==> src/rtl/riscv_pkg.sv <==
// Shared widths and types for the register-read / issue stage.
package riscv_pkg;

    localparam int XLEN   = 64;
    localparam int NREG   = 32;
    localparam int REG_AW = $clog2(NREG);
    localparam int CTRL_W = 32;

    typedef logic [REG_AW-1:0] reg_addr_t;
    typedef logic [XLEN-1:0]   xdata_t;
    typedef logic [CTRL_W-1:0] ctrl_t;   // opaque decoded-control bundle

endpackage

==> src/rtl/operand_fetch_scoreboard.sv <==
// Per-register busy bits: one outstanding write per architectural register.
// x0 is never tracked. A same-register set and clear in one cycle leaves the bit set.
module scoreboard
    import riscv_pkg::*;
(
    input  logic            clk,
    input  logic            rst,
    input  logic            set_en,
    input  reg_addr_t       set_rd,
    input  logic            clr_en,
    input  reg_addr_t       clr_rd,
    output logic [NREG-1:0] busy
);

    // Set on issue to execute, clear on writeback; set has priority.
    always_ff @(posedge clk or negedge rst) begin
        if (!rst) begin
            busy <= '0;
        end else begin
            for (int i = 1; i < NREG; i++) begin
                if (set_en && set_rd == reg_addr_t'(i))
                    busy[i] <= 1'b1;
                else if (clr_en && clr_rd == reg_addr_t'(i))
                    busy[i] <= 1'b0;
            end
        end
    end

endmodule

==> src/rtl/operand_fetch.sv <==
// Register-read / issue stage: reads three sources (with writeback bypass),
// stalls RAW/WAW hazards against the busy scoreboard, and registers the
// instruction into a single valid/ready slot for execute.
module operand_fetch
    import riscv_pkg::*;
(
    input  logic      clk,
    input  logic      rst,
    // decode side
    input  logic      id_valid,
    output logic      id_ready,
    input  reg_addr_t id_rs1,
    input  reg_addr_t id_rs2,
    input  reg_addr_t id_rs3,
    input  logic      id_use1,
    input  logic      id_use2,
    input  logic      id_use3,
    input  reg_addr_t id_rd,
    input  logic      id_rd_we,
    input  ctrl_t     id_ctrl,
    // register file read ports
    output reg_addr_t rf_r1_addr,
    output reg_addr_t rf_r2_addr,
    output reg_addr_t rf_r3_addr,
    input  xdata_t    rf_r1_data,
    input  xdata_t    rf_r2_data,
    input  xdata_t    rf_r3_data,
    // writeback bus
    input  logic      wb_valid,
    input  reg_addr_t wb_rd,
    input  xdata_t    wb_data,
    // execute side
    input  logic      flush,
    output logic      ex_valid,
    input  logic      ex_ready,
    output xdata_t    ex_op1,
    output xdata_t    ex_op2,
    output xdata_t    ex_op3,
    output reg_addr_t ex_rd,
    output logic      ex_rd_we,
    output ctrl_t     ex_ctrl
);

    logic [NREG-1:0]         busy;
    logic [2:0][REG_AW-1:0]  rs;
    logic [2:0]              src_use;
    logic [2:0][XLEN-1:0]    rfd;
    logic [2:0][XLEN-1:0]    opv;
    logic [2:0]              byp;
    logic                    hazard;
    logic                    accept;
    logic                    handoff;

    assign rs         = {id_rs3, id_rs2, id_rs1};
    assign src_use    = {id_use3, id_use2, id_use1};
    assign rfd        = {rf_r3_data, rf_r2_data, rf_r1_data};

    assign rf_r1_addr = id_rs1;
    assign rf_r2_addr = id_rs2;
    assign rf_r3_addr = id_rs3;

    // Source muxes (x0 > bypass > regfile) and hazard detection.
    // A RAW on a busy register is forgiven when its writeback is on the bus now;
    // WAW has no such escape, so the new write waits for the old one to retire.
    always_comb begin
        opv    = '0;
        byp    = '0;
        hazard = id_rd_we && (id_rd != '0) && busy[id_rd];
        for (int i = 0; i < 3; i++) begin
            byp[i] = wb_valid && (wb_rd == rs[i]);
            if (rs[i] == '0)
                opv[i] = '0;
            else if (byp[i])
                opv[i] = wb_data;
            else
                opv[i] = rfd[i];
            if (src_use[i] && (rs[i] != '0) && busy[rs[i]] && !byp[i])
                hazard = 1'b1;
        end
    end

    assign id_ready = (!ex_valid || ex_ready) && !hazard && !flush;
    assign accept   = id_valid && id_ready;
    assign handoff  = ex_valid && ex_ready;

    // Execute slot: flush > accept > handoff > hold. Payload only moves on accept,
    // so it stays stable under backpressure.
    always_ff @(posedge clk or negedge rst) begin
        if (!rst) begin
            ex_valid <= 1'b0;
            ex_op1   <= '0;
            ex_op2   <= '0;
            ex_op3   <= '0;
            ex_rd    <= '0;
            ex_rd_we <= 1'b0;
            ex_ctrl  <= '0;
        end else if (flush) begin
            ex_valid <= 1'b0;
        end else if (accept) begin
            ex_valid <= 1'b1;
            ex_op1   <= opv[0];
            ex_op2   <= opv[1];
            ex_op3   <= opv[2];
            ex_rd    <= id_rd;
            ex_rd_we <= id_rd_we;
            ex_ctrl  <= id_ctrl;
        end else if (handoff) begin
            ex_valid <= 1'b0;
        end
    end

    // Busy is marked only once execute owns the instruction (handoff, even
    // alongside flush); a slot killed before handoff never marks anything.
    scoreboard u_sb (
        .clk    (clk),
        .rst    (rst),
        .set_en (handoff && ex_rd_we && (ex_rd != '0)),
        .set_rd (ex_rd),
        .clr_en (wb_valid && (wb_rd != '0)),
        .clr_rd (wb_rd),
        .busy   (busy)
    );

endmodule

==> config.mk <==
export PLATFORM = ihp-sg13g2
export DESIGN_NAME = operand_fetch
export DESIGN_NICKNAME = d
export VERILOG_FILES = /design/src/rtl/riscv_pkg.sv /design/src/rtl/operand_fetch_scoreboard.sv /design/src/rtl/operand_fetch.sv
export SDC_FILE = /design/constraint.sdc
export NUM_CORES = 1
export LEC_CHECK = 0
export ABC_AREA = 1
export BUFFER_PORTS_ARGS = -buffer_cell sg13g2_buf_2
export CAP_MARGIN = 40
export CORE_MARGIN = 20
export CORE_UTILIZATION = 48
export DETAILED_ROUTE_END_ITERATION = 6
export MAX_ROUTING_LAYER = Metal4
export PLACE_DENSITY = 0.83
export SKIP_LAST_GASP = 1
export SYNTH_ARGS = -nofsm -noshare
export SYNTH_HDL_FRONTEND = slang
export SYNTH_HIERARCHICAL = 1
export SYNTH_SLANG_ARGS = --single-unit
==> constraint.sdc <==
create_clock -name clk -period 1.5 [get_ports clk]
set_clock_uncertainty 0.15 [all_clocks]
set_input_delay 0.075 -clock clk [delete_from_list [all_inputs] [get_ports clk]]
set_output_delay 0.075 -clock clk [all_outputs]
set_load 0.01 [all_outputs]
==> results of run 1 <==
[repair_timing]
item | in CTS | in global routing
hold buffers | 286 | 1
pin swaps | 20 | 43
setup buffers | 13 | 34
gates resized for setup | 109 | 484
endpoints found under the hold margin | 227 | 1
gates cloned | 0 | 0
setup endpoints to repair | 232 | 232
[cell families (layout without fill, tap and decap cells)]
logic type / count (synthesis) / count (layout) / share of synthesized area [%]
and+or+nand+nor: 1128 / 1128 / 32.3
AOI/OAI and AO/OA: 422 / 422 / 13.2
buffers and inverters: 342 / 1588 / 9.90
DFF: 262 / 262 / 44.3
xor gates and xnor gates: 5 / 5 / 0.250
other: 1 / 1 / 0.0250
[flip-flops by register name, indices dropped and copies added (netlist names)]
signal	flops
ex_op1	64
ex_op2	64
ex_op3	64
ex_ctrl	32
u_sb/busy	31
ex_rd	5
ex_rd_we	1
ex_valid	1
[worst max path at each step]
stage                        endpoint  depth (start not counted)
6_report       ex_op2[19]$_DFFE_PN0P_                         17
5_1_grt        ex_op2[19]$_DFFE_PN0P_                         19
4_1_cts                      id_ready                         14
3_5_place_dp   ex_op2[14]$_DFFE_PN0P_                         18
3_3_place_gp   ex_ctrl[8]$_DFFE_PN0P_                         18
2_1_floorplan    ex_rd[3]$_DFFE_PN0P_                         17
[placed cells by master (no fill, tap or decap)]
| master | netlist | layout |
|---|---|---|
| a21oi_2 | 0 | 2 |
| xnor2_1 | 2 | 2 |
| nor3_1 | 3 | 3 |
| buf_1 | 116 | 329 |
| nor2b_1 | 7 | 3 |
| inv_4 | 3 | 4 |
| dlygate4sd3_1 | 0 | 287 |
| dfrbpq_1 | 262 | 252 |
| nand2_1 | 709 | 334 |
| xor2_1 | 3 | 3 |
| tielo | 1 | 1 |
| buf_8 | 25 | 70 |
| nand3_1 | 116 | 116 |
| nor2_2 | 13 | 17 |
| buf_16 | 0 | 105 |
| nor2b_2 | 0 | 4 |
| nor3_2 | 5 | 5 |
| nand2b_1 | 6 | 6 |
| buf_4 | 13 | 12 |
| inv_2 | 6 | 22 |
| dfrbpq_2 | 0 | 10 |
| inv_1 | 124 | 108 |
| nand2_2 | 0 | 375 |
| nor2_1 | 32 | 28 |
| buf_2 | 55 | 651 |
| a21oi_1 | 210 | 208 |
| a22oi_1 | 2 | 2 |
| nand4_1 | 232 | 232 |
| and2_1 | 3 | 3 |
| nor4_1 | 2 | 2 |
| o21ai_1 | 210 | 210 |
[through the flow]
stage / cells / area, µm²
floorplan: 2160 / 29000
global placement: 3037 / 37200
detailed placement: 3038 / 37200
CTS: 3387 / 45000
global route: 3406 / 47900
finish: 3406 / 47900
[power breakdown]
part	total, mW	switching, mW	internal [mW]
clock	6.69	2.39	4.30
combinational	7.88	4.24	3.64
sequential	13.4	1.38	12.0
[final cells by class]
type / count / share of cell area (%)
inverters: 133 / 1.64
clock buffers: 49 / 4.23
tie cells: 1 / 0.0152
repair buffers: 1405 / 36.6
multi-input cells: 1555 / 30.6
clock inverters: 1 / 0.0152
flip-flops and latches: 262 / 26.8
[layer usage]
metal,wire (µm),up-vias
Metal5,0,-
Metal4,32200,0
Metal3,58800,4075
Metal2,59200,12137
Metal1,-,9983
==> results.py, run 1 <==
metrics = {
    "worst_setup_path": {
        "cp_cell_sequence": "buf_1 -> o21ai_1 -> o21ai_1 -> nand2_1 -> nor2b_2 -> nand2_2 -> nand3_1 -> nor2b_2 -> buf_8 -> buf_16 -> buf_16 -> buf_16 -> buf_16 -> buf_16 -> buf_1 -> nand4_1 -> nand2_1",
        "path_class": "register to register",
        "crit_path_start": "u_sb/busy[2]$_DFFE_PN0P_",
        "r2r-start": "u_sb/busy[2]$_DFFE_PN0P_",
        "cp_slowest_stage_delay_ns": 0.23,
        "cp-start-kind": "register",
        "end_kind": "register",
        "critical_path.max_fanout": 7,
        "rrSetupSlack_ns": -0.62,
        "crit_buf_inv": 8,
        "cpMaxStageDelayCell": "nand4_1",
        "cpLargestDelayFamily": "simple AND/OR/NAND/NOR gates",
        "rr_endpoint": "ex_op2[19]$_DFFE_PN0P_",
        "reg2reg_depth": 17,
        "worstPathArrival_ns": 2.16,
        "crit_required_ns": 1.54,
        "crit_top_cell": "buf_16",
    },
    "synth": {
        "synth_most_common_cell": "nand2_1",
        "yosysTopAreaCellShare_pct": 44.3,
        "ys_ff_latch": 262,
        "yosysWarnings": 4,
        "synthesis.area_mm2": 0.0290,
        "synthTopCellsByCount": "nand2_1 (709), dfrbpq_1 (262), nand4_1 (232)",
        "synth_area_leaders": "dfrbpq_1 (44%), nand2_1 (18%), nand4_1 (8.7%)",
        "avgSynthCellArea_um2": 13.4,
        "synthesis.nets": 2483,
        "synthDistinctLibCells": 25,
        "ys.flop_type": "dfrbpq_1",
        "synth_top_area_cell": "dfrbpq_1",
        "ys_seq_area_share_pct": 44.3,
        "syn_inst": 2160,
    },
    "clock_network": {
        "cts_sinks": 262,
        "clockRootBuffer": "buf_8",
        "clk_pin_slew_ns": 0.03,
        "cts_max_path_buffers": 3,
        "htreeDepth": 3,
        "clk_latency_ns": 0.32,
        "cts-buffers-inserted": 42,
        "tritoncts": "done",
    },
    "route": {
        "routed_wl_mm": 150,
        "dr.first_iter.drc_count": 4770,
        "vias_per_cell": 7.69,
        "wl_per_cell_um": 44.1,
        "firstDrtPassIters": 7,
        "drc": 89,
        "via_count": 26195,
        "ant_nets": 0,
    },
    "grt": {
        "grt_use_metal2_pct": 49.5,
        "busiest_layer": "Metal2",
        "use_metal3_pct": 29.6,
        "grt_usage_pct": 28.7,
        "grt_pass1_wl_mm": 191,
        "grt_pass1_vias": 22869,
        "grt_overflow_total": 0,
        "antenna_found_initial": 0,
        "grt_use_metal4_pct": 6.74,
        "grt_max_degree": 9,
    },
    "place": {
        "globalplace.congestion": 0.841,
        "place_ws_ns": -0.467,
        "portBuffers": 569,
        "hpwlAfterDp_mm": 84.1,
    },
    "cells_and_area": {
        "multi_input_comb_area_mm2": 0.0147,
        "nFillCells": 1766,
        "post-route-util_pct": 80.7,
        "regArea_mm2": 0.0129,
        "area_growth_syn_to_layout_pct": 65.2,
        "nets": 3723,
        "drive_above_1_share_pct": 37.5,
        "n_antenna_cell": 0,
    },
    "power": {
        "power_density_mw_per_mm2": 584,
        "power.leakage_nw": 1340,
        "p_total_mw": 28.0,
        "irDropWorstVdd_mv": 18.6,
    },
    "floorplan": {
        "rows": 64,
        "num_tap_cells": 0,
        "core-area_mm2": 0.0593,
        "die_h_um": 286,
        "ioPinCount": 570,
        "start_util_pct": 48.9,
        "die_w_um": 286,
        "die_area_mm2": 0.0817,
    },
    "timing": {
        "fin_crit_sh_pct": 141,
        "hold_viol": 0,
        "drv_fanout": 0,
        "maxSlewHeadroom_pct": 84.7,
        "rsz0062_at_grt": "true",
        "fmax_mhz": 472,
        "worst_slew_pin_slew_ns": 0.384,
        "hold_ws_ns": 0.0178,
        "final.min_clock_period_ns": 2.12,
        "setup-tns-final_ns": -95.50,
        "finalMaxSlewViolations": 0,
        "setup_viol_count_final": 232,
        "setup_slack_ns": -0.617,
    },
    "run_status": {
        "failed_checks": "design-rule violations, negative setup slack",
        "status": "finished, violations left",
    },
    "flow_run": {
        "cap_violations": 0,
    },
    "worst_hold_path": {
        "hold_path.class": "input port to asynchronous set/reset pin",
    },
}
No activity file was read; power rests on OpenSTA's default activity.
==> run 2, diff against run 1 <==
- ABC_CLOCK_PERIOD_IN_PS: default -> 1500
- SKIP_CTS_REPAIR_TIMING: default -> 1
==> results.py, run 2 (synthesized netlist as in run 1, its figures left out) <==
metrics = {
    "run_status": {
        "status": "finished, violations left",
        "failed_checks": "design-rule violations, negative hold slack, negative setup slack",
    },
    "floorplan": {
        "die_w_um": 286,
        "die_area_mm2": 0.0817,
        "start_util_pct": 48.9,
        "rows": 64,
        "ioPinCount": 570,
        "core-area_mm2": 0.0593,
        "die_h_um": 286,
        "num_tap_cells": 0,
    },
    "clock_network": {
        "htreeDepth": 3,
        "tritoncts": "done",
        "cts_sinks": 262,
        "clk_pin_slew_ns": 0.03,
        "cts-buffers-inserted": 42,
        "cts_max_path_buffers": 3,
        "clockRootBuffer": "buf_8",
        "clk_latency_ns": 0.32,
    },
    "route": {
        "vias_per_cell": 7.41,
        "wl_per_cell_um": 40.2,
        "routed_wl_mm": 136,
        "ant_nets": 0,
        "dr.first_iter.drc_count": 4460,
        "via_count": 24984,
        "firstDrtPassIters": 7,
        "drc": 314,
    },
    "worst_setup_path": {
        "crit_top_cell": "buf_8",
        "end_kind": "register",
        "critical_path.max_fanout": 8,
        "crit_buf_inv": 6,
        "worstPathArrival_ns": 2.19,
        "cp-start-kind": "register",
        "path_class": "register to register",
        "cpMaxStageDelayCell": "nand4_1",
        "cpLargestDelayFamily": "simple AND/OR/NAND/NOR gates",
        "cp_slowest_stage_delay_ns": 0.34,
        "cp_cell_sequence": "buf_2 -> nand2_1 -> nand3_1 -> nand3_1 -> nand2_1 -> a21oi_1 -> nand2_1 -> nand2_2 -> nor2b_2 -> nor2_2 -> buf_8 -> buf_8 -> buf_8 -> buf_8 -> buf_2 -> nand4_1 -> nand2_2",
        "crit_required_ns": 1.52,
    },
    "cells_and_area": {
        "finalNonFillerCells": 3372,
        "area_growth_syn_to_layout_pct": 56.3,
        "n_antenna_cell": 0,
        "final_cell_mix": "buf_2 (656), nand2_1 (569), buf_1 (338)",
        "drive_above_1_share_pct": 30.3,
        "nets": 3689,
        "final_common_cell": "buf_2",
        "top_regs": "ex_op1 (64), ex_op2 (64), ex_op3 (64)",
        "final_area_mm2": 0.0453,
    },
    "timing": {
        "setup_viol_count_final": 232,
        "setup_slack_ns": -0.675,
        "final.min_clock_period_ns": 2.18,
        "hold_viol": 5,
        "rsz0062_at_grt": "true",
        "drv_fanout": 0,
        "fin_crit_sh_pct": 145,
        "worst_slew_pin_slew_ns": 0.462,
        "hold_ws_ns": -0.0344,
        "fmax_mhz": 460,
        "setup-tns-final_ns": -106.01,
        "maxSlewHeadroom_pct": 81.6,
        "finalMaxSlewViolations": 0,
    },
    "grt": {
        "grt_max_degree": 9,
        "grt_overflow_total": 0,
        "grt_pass1_wl_mm": 144,
        "grt_pass1_vias": 19110,
        "grt_usage_pct": 21.2,
        "antenna_found_initial": 0,
    },
    "power": {
        "pwr-share-comb_pct": 25.9,
        "p_int_mw": 19.4,
        "p_total_mw": 26.6,
        "p_sw_share_pct": 27.0,
        "power_density_mw_per_mm2": 588,
        "switchingPower_mw": 7.19,
        "power_frac_clock_pct": 24.6,
        "irDropWorstVdd_mv": 14.0,
        "pwr-share-seq_pct": 49.5,
        "power.leakage_nw": 1410,
    },
    "place": {
        "globalplace.congestion": 0.841,
        "hpwlAfterDp_mm": 84.1,
        "place_area_mm2": 0.0372,
        "dp.cells": 3038,
        "portBuffers": 569,
    },
    "worst_hold_path": {
        "hold_path.class": "input port to register",
    },
    "flow_run": {
        "cap_violations": 0,
    },
}
-- run 2: cell count changes in the layout (fill, tap and decap cells not counted), sizes merged --
cell         previous run  this run
buf                  1167      1154
dlygate4sd3           287       266
-- run 2: final timing paths --
path | slack (ns) | cells after the start | startpoint | end
worst max-delay path | -0.68 | 17 | u_sb/busy[22]$_DFFE_PN0P_ | ex_op3[35]$_DFFE_PN0P_
worst min-delay path | -0.03 | 5 | rf_r1_data[13] | ex_op1[13]$_DFFE_PN0P_
worst max register to register | -0.68 | 17 | u_sb/busy[22]$_DFFE_PN0P_ | ex_op3[35]$_DFFE_PN0P_
worst min register to register | 0.14 | 2 | ex_ctrl[0]$_DFFE_PN0P_ | ex_ctrl[0]$_DFFE_PN0P_
max in group asynchronous | 0.66 | 4 | rst | ex_op1[35]$_DFFE_PN0P_
min in group asynchronous | 0.04 | 2 | rst | ex_op2[23]$_DFFE_PN0P_
-- run 2: routing by layer --
layer	vias up	part of all wire [%]	wire length [µm]	global-route usage [%]
Metal1	9932	-	-	-
Metal2	11530	41	56000	36.5
Metal3	3522	40	53700	24.4
Metal4	0	19	26000	1.86
Metal5	-	0	0	-
-- run 2: per-stage QoR --
step | utilization (%) | setup WS [ns]
2_1_floorplan | - | -0.00619
3_3_place_gp | 62.7 | -0.354
3_5_place_dp | 62.7 | -0.467
4_1_cts | 66.1 | -0.591
5_1_grt | 76.4 | -0.753
6_report | 76.4 | -0.675
-- run 2: layout make-up --
type,instances,area (µm²)
Inverter,133,787
Tie cell,1,7.26
Timing Repair Buffer,1371,15800
Clock buffer,49,2030
Clock inverter,1,7.26
Fill cell,2080,14000
Sequential cell,262,12900
Multi-Input combinational cell,1555,13800
-- run 2: tightest hold or removal path, stage by stage --
cell and delay [ns]:
buf_2 0.06, o21ai_1 0.09, a21oi_1 0.04, nand4_1 0.05
nand2_1 0.06
-- run 2: power groups by stage --
stage	clock, mW	sequential, mW	combinational [mW]
floorplan	0	13.0	1.89
global placement	0	12.9	5.24
detailed placement	0	12.9	5.44
CTS	6.46	12.9	5.46
global route	6.74	13.2	7.24
finish	6.55	13.2	6.90
==> run 3, diff against run 2 <==
- CELL_PAD_IN_SITES_DETAIL_PLACEMENT: default -> 0
- CELL_PAD_IN_SITES_GLOBAL_PLACEMENT: default -> 1
- CORE_UTILIZATION: 48 -> 36
==> results.py, run 3 (synthesized netlist as in run 1, its figures left out) <==
metrics = {
    "worst_setup_path": {
        "cp_cell_sequence": "inv_2 -> buf_1 -> nand2_1 -> nand3_1 -> nand2_1 -> nand2_1 -> nand2_1 -> nor2b_1 -> nand2_1 -> nand3_1 -> nor2b_2 -> buf_8 -> buf_16 -> nand3_1 -> buf_4 -> buf_16 -> buf_16 -> buf_16 -> buf_16 -> nand2_2 -> nand2_2",
        "reg2reg_depth": 21,
        "crit_cells": 21,
        "cp_slowest_stage_delay_ns": 0.21,
        "rrSetupSlack_ns": -0.41,
        "critical_path.max_fanout": 8,
        "r2r-start": "u_sb/busy[5]$_DFFE_PN0P_",
        "crit_required_ns": 1.50,
        "rr_endpoint": "ex_op3[13]$_DFFE_PN0P_",
        "path_class": "register to register",
        "crit_path_start": "u_sb/busy[5]$_DFFE_PN0P_",
        "cp-endpoint": "ex_op3[13]$_DFFE_PN0P_",
        "cp-start-kind": "register",
        "worstPathArrival_ns": 1.91,
        "cpMaxStageDelayCell": "dfrbpq_2",
        "cpLargestDelayFamily": "simple AND/OR/NAND/NOR gates",
        "crit_buf_inv": 9,
        "end_kind": "register",
    },
    "timing": {
        "worst_slew_pin_slew_ns": 0.261,
        "rsz0062_at_grt": "true",
        "finalMaxSlewViolations": 0,
        "hold_viol": 0,
        "fin_crit_sh_pct": 127,
        "setup_slack_ns": -0.410,
        "final.min_clock_period_ns": 1.91,
        "setup-tns-final_ns": -79.16,
        "setup_viol_count_final": 232,
        "fmax_mhz": 524,
        "maxSlewHeadroom_pct": 89.6,
        "drv_fanout": 0,
    },
    "cells_and_area": {
        "post-route-util_pct": 58.1,
        "top_regs": "ex_op1 (64), ex_op2 (64), ex_op3 (64)",
        "nets": 3721,
        "area_growth_syn_to_layout_pct": 58.9,
        "n_antenna_cell": 0,
        "drive_above_1_share_pct": 30.8,
        "final_common_cell": "buf_2",
        "final_cell_mix": "buf_2 (647), nand2_1 (542), buf_1 (381)",
    },
    "route": {
        "drc": 0,
        "via_count": 21377,
        "routed_wl_mm": 115,
        "firstDrtPassIters": 5,
        "vias_per_cell": 6.28,
        "dr.first_iter.drc_count": 1715,
        "ant_nets": 0,
        "wl_per_cell_um": 33.8,
    },
    "floorplan": {
        "core-area_mm2": 0.0792,
        "die_w_um": 324,
        "die_h_um": 324,
        "rows": 74,
        "ioPinCount": 570,
        "start_util_pct": 36.6,
        "num_tap_cells": 0,
        "die_area_mm2": 0.105,
    },
    "run_status": {
        "failed_checks": "negative setup slack",
        "status": "finished, violations left",
    },
    "clock_network": {
        "clk_pin_slew_ns": 0.03,
        "clockRootBuffer": "buf_16",
        "tritoncts": "done",
        "cts-buffers-inserted": 42,
        "cts_max_path_buffers": 3,
        "cts_sinks": 262,
        "clk_latency_ns": 0.27,
        "htreeDepth": 3,
    },
    "grt": {
        "grt_max_degree": 9,
        "grt_pass1_wl_mm": 147,
        "grt_overflow_total": 0,
        "grt_pass1_vias": 19239,
        "grt_usage_pct": 17.4,
        "antenna_found_initial": 0,
    },
    "worst_hold_path": {
        "hold_start": "rf_r1_data[19]",
        "hold_path.class": "input port to register",
    },
    "power": {
        "irDropWorstVdd_mv": 15.2,
        "power_density_mw_per_mm2": 579,
        "power.leakage_nw": 2490,
    },
    "place": {
        "globalplace.congestion": 0.826,
        "portBuffers": 569,
        "hpwlAfterDp_mm": 88.7,
    },
    "flow_run": {
        "cap_violations": 0,
    },
}
[run 3: cell count changes in the layout (fill, tap and decap cells not counted), moves of 9 or more]
cell | previous run | this run
buf_1 | 338 | 381
buf_16 | 64 | 85
buf_2 | 656 | 647
buf_8 | 86 | 62
inv_4 | 4 | 15
nand2_1 | 569 | 542
nand2_2 | 140 | 167
[run 3: layout make-up]
type                            instances  area (µm²)
Sequential cell                       262       12900
Inverter                              133         840
Clock buffer                           49        2220
Clock inverter                          1        7.26
Tie cell                                1        7.26
Multi-Input combinational cell       1555       13900
Fill cell                            4219       33200
Timing Repair Buffer                 1403       16200
[run 3: metal layers]
layer / global-route usage, % / up-vias / wire, µm / part of all wire, %
Metal1: - / 9987 / - / -
Metal2: 29.4 / 10022 / 54500 / 47
Metal3: 21.1 / 1368 / 50100 / 44
Metal4: 0.645 / 0 / 10300 / 9.0
Metal5: - / - / 0 / 0
[run 3: power breakdown]
group	switching (mW)	internal (mW)
Combinational	3.40	3.19
Sequential	0.991	12.0
Clock	2.31	4.75
Total	6.70	20.0
[run 3: worst min-delay path by stage]
| stage | cells past startpoint | end | slack, ns |
|---|---|---|---|
| floorplan | 1 | ex_valid$_DFFE_PN0P_ | 0.006 |
| detailed placement | 2 | ex_valid$_DFFE_PN0P_ | 0.09 |
| finish | 5 | ex_op1[19]$_DFFE_PN0P_ | 0.01 |
| global route | 5 | ex_op1[19]$_DFFE_PN0P_ | -0.006 |
| CTS | 2 | ex_valid$_DFFE_PN0P_ | -0.24 |
| global placement | 2 | ex_valid$_DFFE_PN0P_ | 0.08 |
[run 3: tightest hold or removal path: cells and delay by family]
family / cells / cell delay [ns]
buf+inv: 1 / 0.06
simple gates: 2 / 0.11
compound gates: 2 / 0.16
[run 3: per-stage QoR]
| step | instances | hold slack (ns) | area (µm²) | total power, mW | setup slack, ns |
|---|---|---|---|---|---|
| 2_1_floorplan | 2160 | 0.00639 | 29000 | 14.9 | -0.00619 |
| 3_3_place_gp | 3057 | 0.0775 | 37100 | 18.3 | -0.810 |
| 3_5_place_dp | 3060 | 0.0857 | 37100 | 18.4 | -0.904 |
| 4_1_cts | 3110 | -0.238 | 39400 | 25.4 | -1.04 |
| 5_1_grt | 3404 | -0.00623 | 46100 | 27.6 | -0.534 |
| 6_report | 3404 | 0.0124 | 46100 | 26.7 | -0.410 |
